File: src/rtl/seq_div_pkg.sv
// Shared types and constants for the sequential restoring divider.
package seq_div_pkg;

   typedef enum logic [1:0] {
      IDLE = 2'd0,
      RUN  = 2'd1,
      DONE = 2'd2
   } div_state_t;

   localparam int   DIV_WIDTH_DEFAULT = 8;
   localparam logic OP_ADD            = 1'b0;
   localparam logic OP_SUB            = 1'b1;

endpackage

File: src/rtl/div_trial_sub.sv
// WIDTH+1-bit add/sub slice used for the trial subtraction; borrow is the
// inverted carry-out when subtracting, the plain carry-out when adding.
module div_trial_sub
   import seq_div_pkg::*;
#(
   parameter int WIDTH = DIV_WIDTH_DEFAULT
) (
   input  logic [WIDTH:0] a,
   input  logic [WIDTH:0] b,
   input  logic           opcode,
   output logic [WIDTH:0] diff,
   output logic           borrow
);

   logic [WIDTH:0] b_eff;
   logic           carry;

   assign b_eff = b ^ {(WIDTH+1){opcode}};
   assign {carry, diff} = {1'b0, a} + {1'b0, b_eff} + {{(WIDTH+1){1'b0}}, opcode};
   assign borrow = carry ^ opcode;

endmodule

File: src/rtl/seq_restoring_divider.sv
// Multi-cycle restoring divider, one quotient bit per clock, valid/ready on both sides.
// Define SEQ_DIV_SIGNED_EN for two's-complement operands and results.
module seq_restoring_divider
   import seq_div_pkg::*;
#(
   parameter int WIDTH = DIV_WIDTH_DEFAULT
) (
   input  logic             clk,
   input  logic             reset,
   input  logic             in_valid,
   output logic             in_ready,
   input  logic [WIDTH-1:0] dividend,
   input  logic [WIDTH-1:0] divisor,
   output logic             out_valid,
   input  logic             out_ready,
   output logic [WIDTH-1:0] quotient,
   output logic [WIDTH-1:0] remainder,
   output logic             div_by_zero
);

   localparam int               CNT_W    = $clog2(WIDTH + 1);
   localparam logic [CNT_W-1:0] LAST_CNT = CNT_W'(WIDTH - 1);

   div_state_t       state;
   div_state_t       state_next;
   logic             accept;
   logic             iterate;
   logic             finish;
   logic [CNT_W-1:0] iter_cnt;

   logic [WIDTH-1:0] work_q;
   logic [WIDTH-1:0] part_rem;
   logic [WIDTH-1:0] dsr_mag;
   logic             zero_dsr;

   logic [WIDTH-1:0] dvd_in;
   logic [WIDTH-1:0] dsr_in;
   logic [WIDTH:0]   rem_shift;
   logic [WIDTH:0]   trial_diff;
   logic             trial_borrow;
   logic [WIDTH-1:0] q_next;
   logic [WIDTH-1:0] r_next;
   logic [WIDTH-1:0] q_final;
   logic [WIDTH-1:0] r_final;
   logic             unused_diff_msb;

`ifdef SEQ_DIV_SIGNED_EN
   logic neg_q;
   logic neg_r;

   function automatic logic [WIDTH-1:0] magnitude(input logic signed [WIDTH-1:0] v);
      // The most-negative value maps onto its own bit pattern, read as unsigned.
      return v[WIDTH-1] ? -v : v;
   endfunction

   function automatic logic [WIDTH-1:0] apply_sign(input logic [WIDTH-1:0] mag,
                                                    input logic             neg);
      return neg ? -mag : mag;
   endfunction

   assign dvd_in  = magnitude(dividend);
   assign dsr_in  = magnitude(divisor);
   assign q_final = zero_dsr ? {WIDTH{1'b1}} : apply_sign(q_next, neg_q);
   assign r_final = apply_sign(r_next, neg_r);
`else
   assign dvd_in  = dividend;
   assign dsr_in  = divisor;
   assign q_final = q_next;
   assign r_final = r_next;
`endif

   // Trial subtraction: shift the next dividend bit into the partial remainder.
   assign rem_shift = {part_rem, work_q[WIDTH-1]};

   div_trial_sub #(
      .WIDTH(WIDTH)
   ) u_trial_sub (
      .a      (rem_shift),
      .b      ({1'b0, dsr_mag}),
      .opcode (OP_SUB),
      .diff   (trial_diff),
      .borrow (trial_borrow)
   );

   // Without a borrow the difference is below the divisor, so its MSB is always zero.
   assign unused_diff_msb = trial_diff[WIDTH];
   assign q_next = {work_q[WIDTH-2:0], ~trial_borrow};
   assign r_next = trial_borrow ? rem_shift[WIDTH-1:0] : trial_diff[WIDTH-1:0];

   always_ff @(posedge clk) begin
      if (reset) begin
         state <= IDLE;
      end else begin
         state <= state_next;
      end
   end

   always_comb begin
      state_next = state;
      accept     = 1'b0;
      iterate    = 1'b0;
      finish     = 1'b0;
      case (state)
         IDLE: begin
            if (in_valid) begin
               accept     = 1'b1;
               state_next = RUN;
            end
         end
         RUN: begin
            iterate = 1'b1;
            if (iter_cnt == LAST_CNT) begin
               finish     = 1'b1;
               state_next = DONE;
            end
         end
         DONE: begin
            if (out_ready) begin
               state_next = IDLE;
            end
         end
         default: state_next = IDLE;
      endcase
   end

   assign in_ready  = (state == IDLE);
   assign out_valid = (state == DONE);

   always_ff @(posedge clk) begin
      if (reset) begin
         iter_cnt <= '0;
      end else if (accept) begin
         iter_cnt <= '0;
      end else if (iterate) begin
         iter_cnt <= iter_cnt + CNT_W'(1);
      end
   end

   // Working registers carry no reset: they are always reloaded at accept.
   always_ff @(posedge clk) begin
      if (accept) begin
         work_q   <= dvd_in;
         part_rem <= '0;
         dsr_mag  <= dsr_in;
         zero_dsr <= (divisor == '0);
`ifdef SEQ_DIV_SIGNED_EN
         neg_q    <= dividend[WIDTH-1] ^ divisor[WIDTH-1];
         neg_r    <= dividend[WIDTH-1];
`endif
      end else if (iterate) begin
         work_q   <= q_next;
         part_rem <= r_next;
      end
   end

   // Result registers load on the last iteration and hold through DONE.
   always_ff @(posedge clk) begin
      if (reset) begin
         quotient    <= '0;
         remainder   <= '0;
         div_by_zero <= 1'b0;
      end else if (finish) begin
         quotient    <= q_final;
         remainder   <= r_final;
         div_by_zero <= zero_dsr;
      end
   end

endmodule

File: config.mk
export PLATFORM = ihp-sg13g2
export DESIGN_NAME = seq_restoring_divider
export DESIGN_NICKNAME = d
export VERILOG_FILES = /design/src/rtl/seq_div_pkg.sv /design/src/rtl/div_trial_sub.sv /design/src/rtl/seq_restoring_divider.sv
export SDC_FILE = /design/constraint.sdc
export NUM_CORES = 1
export LEC_CHECK = 0
export ABC_CLOCK_PERIOD_IN_PS = 1400
export BUFFER_PORTS_ARGS = -buffer_cell sg13g2_buf_2
export CAP_MARGIN = 20
export CORE_MARGIN = 20
export CORE_UTILIZATION = 50
export DETAILED_ROUTE_END_ITERATION = 10
export PLACE_DENSITY = 0.83
export SYNTH_ARGS = -nofsm -noshare
export SYNTH_HDL_FRONTEND = slang
export SYNTH_SLANG_ARGS = --single-unit
File: constraint.sdc
create_clock -name clk -period 1.4 [get_ports clk]
set_input_delay 0.14 -clock clk [delete_from_list [all_inputs] [get_ports clk]]
set_output_delay 0.14 -clock clk [all_outputs]
set_load 0.01 [all_outputs]
* After elaboration in Yosys (flattened, before gate mapping)
Index checks and enable logic that the tools add are counted.
Widths: inputs -> output; s select.
** Storage, ports and cells
- Register bits :: 48
- Latch bits :: 0
- Bits in writable memories :: 0
- Bits in read-only memories :: 0
- Bits of input ports :: 20
- Output and inout bits :: 19
- Logic and storage cells :: 36
- Memories :: 0
** Operators by class
- Add/subtract/negate cells :: 3
- Multipliers :: 0
- Divide/modulo/power cells :: 0
- $lt $le $gt $ge :: 0
- Eq/ne operators :: 6
- Shift operators :: 0
- Multiplexer cells :: 12
- Bitwise operators :: 1
- Reductions and logical operators :: 5
** Operators with widths (number)
- $mux 8 :: 3
- $add 10x1->10 const B :: 1
- $add 9x9->10 :: 1
- $not 8->9 :: 1
- $logic_not 8->1 :: 1
- $mux 2 :: 3
- $pmux 2 s3 :: 1
- $mux 1 :: 5
- $add 4x1->4 const B :: 1
- $eq 4x3->1 const B :: 1
- $ne 2x2->1 const B :: 2
- $reduce_and 3->1 :: 1
- $eq 2x1->1 const B :: 1
- $eq 2x2->1 const B :: 1
- $logic_not 2->1 :: 1
- $ne 2x1->1 const B :: 1
- $reduce_bool 2->1 :: 1
- $reduce_or 2->1 :: 1

* Logic depth before layout (Yosys ltp)
- Word-level depth :: 5
- Mapped depth :: 8
- Gate-level depth less buffers :: 7

* By module
Synthesis repeated with hierarchy kept, for this count alone.
** Unflattened totals
- Cell total of the unflattened synthesis :: 334
- Area total of the unflattened synthesis :: 5234.1 um^2
** By module, submodules not included
- seq_restoring_divider :: times used 1, cells each 208, area each 3907.9 um^2, seq. area each 2351.5 um^2
- div_trial_sub :: times used 1, cells each 126, area each 1326.2 um^2, seq. area each 0.0 um^2

* Worst setup path before layout
OpenSTA, ideal clock, no wires.
- Kind :: register -> register
- From :: register part_rem[1]
- To :: register remainder[5]
- Setup time :: 129 ps
- Arrival :: 1194 ps
- Data required time :: 1271 ps
- Setup slack :: 77 ps
- Cell stages (with the launch flop) :: 9
- Path buffers :: 1
- Period minus slack after synthesis :: 1323 ps
- Cell sequence :: dfrbpq_1 > nor2b_2 > a221oi_1 > a221oi_1 > a221oi_1 > buf_4 > nor4_2 > xnor2_1 > a21oi_1
** Between the ends
- Cells in the longest elaborated chain, start to end :: 3
** Ends and longest elaborated chain
- from (decl) :: line seq_restoring_divider.sv:32 : logic [WIDTH-1:0] part_rem;
- from (signal assigned) :: line seq_restoring_divider.sv:152 : part_rem <= r_next;
- $add 9x9->10 :: line div_trial_sub.sv:19 : assign {carry, diff} = {1'b0, a} + {1'b0, b_eff} + {{(WIDTH+1){1'b0}}, opcode};
- $add 10x1->10 :: line div_trial_sub.sv:19
- $mux 8 :: line seq_restoring_divider.sv:88 : assign r_next = trial_borrow ? rem_shift[WIDTH-1:0] : trial_diff[WIDTH-1:0];
- to (signal assigned) :: line seq_restoring_divider.sv:164 : remainder <= r_final;
- to (decl) :: line seq_restoring_divider.sv:17 : output logic [WIDTH-1:0] remainder,
No other way between the ends.
A chain may end at the register's enable or synchronous reset.

* Worst setup path after layout
- From :: register dsr_mag[3]
- To :: register remainder[5]
** Between the ends
- Cells in the longest elaborated chain, start to end :: 4
** Ends and longest elaborated chain
- from (decl) :: line seq_restoring_divider.sv:33 : logic [WIDTH-1:0] dsr_mag;
- from (signal assigned) :: line seq_restoring_divider.sv:144 : dsr_mag <= dsr_in;
- $not 8->9 (no line)
- $add 9x9->10 :: line div_trial_sub.sv:19
- $add 10x1->10 :: line div_trial_sub.sv:19
- $mux 8 :: line seq_restoring_divider.sv:88
No other way between the ends.

==> reports/qor.yml <==
outcome:
  status: "finished, violations left"
  violations: "setup timing"
power:
  vdd_drop_max_v: 0.00524
  p_leak_nw: 211
  power_density_nw_per_um2: 564
routing:
  drtAntennaViolNets: 0
  drt_iter0_drc: 121
  wire_per_inst_um: 21.4
  vias: 2213
  via_per_inst: 5.57
  drc: 0
  drt-total-wl_um: 8510
  drtPass1Iterations: 4
hold_path:
  hold_class: "primary input to flop"
placement:
  dp_hpwl_um: 6440
  gp_congestion: 0.473
  portBuffers: 38
  dpl_worst_slack_ns: -0.00554
  dpl_cell_area_um2: 5270
  dp_cells: 372
floorplan:
  core.rowCount: 24
  die_x_um: 134
  ios: 39
  n_tap_cell: 0
  die-area_um2: 18100
  coreArea_um2: 8530
  die_y_um: 134
  initial_core_util: 0.522
worst_setup_path:
  cp-start-kind: "flop"
  crit_fanout: 6
  critPathSlowestCell: "a221oi_1"
  path_buf_inv: 3
  critPathKind: "flop to flop"
  required_ns: 1.50
  worstPathCellList: "buf_2, nand2b_1, o21ai_1, a221oi_1, a221oi_1, buf_2, buf_1, nor4_2, xnor2_1, a21oi_1"
  crit_arrival_ns: 1.57
  max_stage_delay_ns: 0.22
  cp-end-kind: "flop"
  worst_path_dominant_cell_family: "compound AO/OA/AOI/OAI gates"
sta:
  fin_worst_skew_ns: 0.00618
  post-route-period-util: 1.04
  relSlewSlack: 0.855
  finalCriticalPeriod_ns: 1.46
  drv_fanout: 0
  finalSetupViolCount: 7
  finalMaxSlewViolations: 0
  finalHoldViolations: 0
  grt_setup_unrepaired: "true"
  fin_ws_ns: -0.0621
  timing.fmax_mhz: 684
  whs_ns: 0.0734
  tightest_slew_ns: 0.363
synthesis:
  synth_comb_area_leader: "simple AND/OR/NAND/NOR gates"
  synth-compound-area-share: 0.160
  synthDistinctLibCells: 30
  synth_area_leaders: "dfrbpq_1 (53%), nand2_1 (6.7%), o21ai_1 (6.1%), a21oi_1 (4.9%), xnor2_1 (3.6%)"
  yosys.area_share.simple: 0.209
  syn_inst: 269
  synth_area_um2: 4450
  seq_area_frac_synth: 0.528
  yosys.area.top_type: "dfrbpq_1"
  syn_area_per_cell_um2: 16.6
  yosys_warnings: 1
  synth-seq-cells: 48
  synthXorXnorAreaFrac: 0.0456
  synth_mux_area_frac: 0.0245
  synth_top_area_share: 0.528
finish:
  nets: 419
  n_antenna_cell: 0
  drive_above_1_share: 0.181
  areaGrowthSynthToFinish_pct: 25.0
  seqCellArea_um2: 2370
  finish.instance_area_um2: 5560
  fillCellCount: 445
  final_common_cell: "tiehi"
  final_util: 0.652
  final_cell_mix: "tiehi (48), buf_2 (42), buf_1 (42), nand2_1 (41), dfrbpq_1 (39)"
  multi_input_area_um2: 1980
  final_cells: 397
cts:
  cts-root-buf: "buf_4"
  insertion_delay_ns: 0.22
  path_clk_slew_ns: 0.05
  htreeDepth: 3
  cts.sinks: 48
  cts_tree: "done"
  ctsLongestPathBuffers: 2
  numCtsBuffers: 9
global_routing:
  grt_pass1_wl_um: 13400
  grt_util_all_layers: 0.0664
  grt_max_degree: 9
  metal4_usage: 0
  antenna_found_initial: 0
  grt_pass1_vias: 2112
  grtUsagemetal3: 0.0898
  grt_util_metal2: 0.189
  grt-busiest-layer: "Metal2"
  grt-ovfl-total: 0
flow_run:
  maxCapViolCount: 0
## layout make-up
class                   instances  area share
flip-flops and latches         48       0.425
multi-input cells             200       0.356
repair buffers                 84       0.123
tie cells                      48      0.0626
clock buffers                   9      0.0235
inverters                       8     0.00946
## stage by stage
step	total power, mW	setup TNS, ns
final	3.14	-0.262
after global routing	3.26	-1.51
after CTS	3.11	-0.00531
after detailed placement	2.56	-0.00554
after global placement	2.55	0
after floorplan	2.42	0
## synthesized netlist by cell type
master and instances:
a221oi_1 7, or2_1 2, tiehi 1, or4_1 1, nand3b_1 1, buf_1 11, nor2_1 11, mux2_1 6
and2_1 6, nand3_1 12, dfrbpq_1 48, nor3_1 7, a21o_1 1, inv_1 7, nor4_1 2, nand2b_2 1
nor4_2 1, nand2_1 41, inv_2 1, nand2b_1 12, xor2_1 3, o21ai_1 30, or3_1 2, nor2b_1 7
a22oi_1 10, nand4_1 1, nor2b_2 1, buf_4 1, a21oi_1 24, xnor2_1 11
## where the power goes
part | switching, mW | internal [mW]
clock | 0.279 | 0.236
sequential | 0.0684 | 2.00
combinational | 0.298 | 0.251
## final timing paths
kind / start / end / slack (ns) / cells past startpoint
setup / recovery: dsr_mag[3] / remainder[5] / -0.06 / 10
hold / removal: in_valid / iter_cnt[3] / 0.07 / 2
setup reg to reg: dsr_mag[3] / remainder[5] / -0.06 / 10
hold reg to reg: div_by_zero / div_by_zero / 0.30 / 2
## cell families after synthesis
| family | after synthesis |
|---|---|
| buffers and inverters | 20 |
| AND/OR/NAND/NOR | 108 |
| other | 1 |
| multiplexers | 6 |
| flip-flops | 48 |
| AO/OA/AOI/OAI | 72 |
| XOR/XNOR | 14 |
## what timing repair did
item,in CTS,in global routing
gates resized for setup,12,8
setup buffers,7,9
pin swaps,9,16
setup endpoints to repair,7,16
hold buffers,0,0
hold endpoints to repair,0,0
## registers in the layout (all words and copies together) (netlist names)
| name | count |
|---|---|
| dsr_mag | 8 |
| iter_cnt | 4 |
| div_by_zero | 1 |
| remainder | 8 |
| state | 2 |
| zero_dsr | 1 |
| work_q | 8 |
| part_rem | 8 |
| quotient | 8 |
## routing by layer
metal,share of wire,vias to the layer above,routed length [um]
Metal4,0.049,0,415
Metal1,-,1182,-
Metal3,0.38,66,3270
Metal2,0.57,965,4830
Metal5,0,-,0
(Power assumes the default switching activity.)
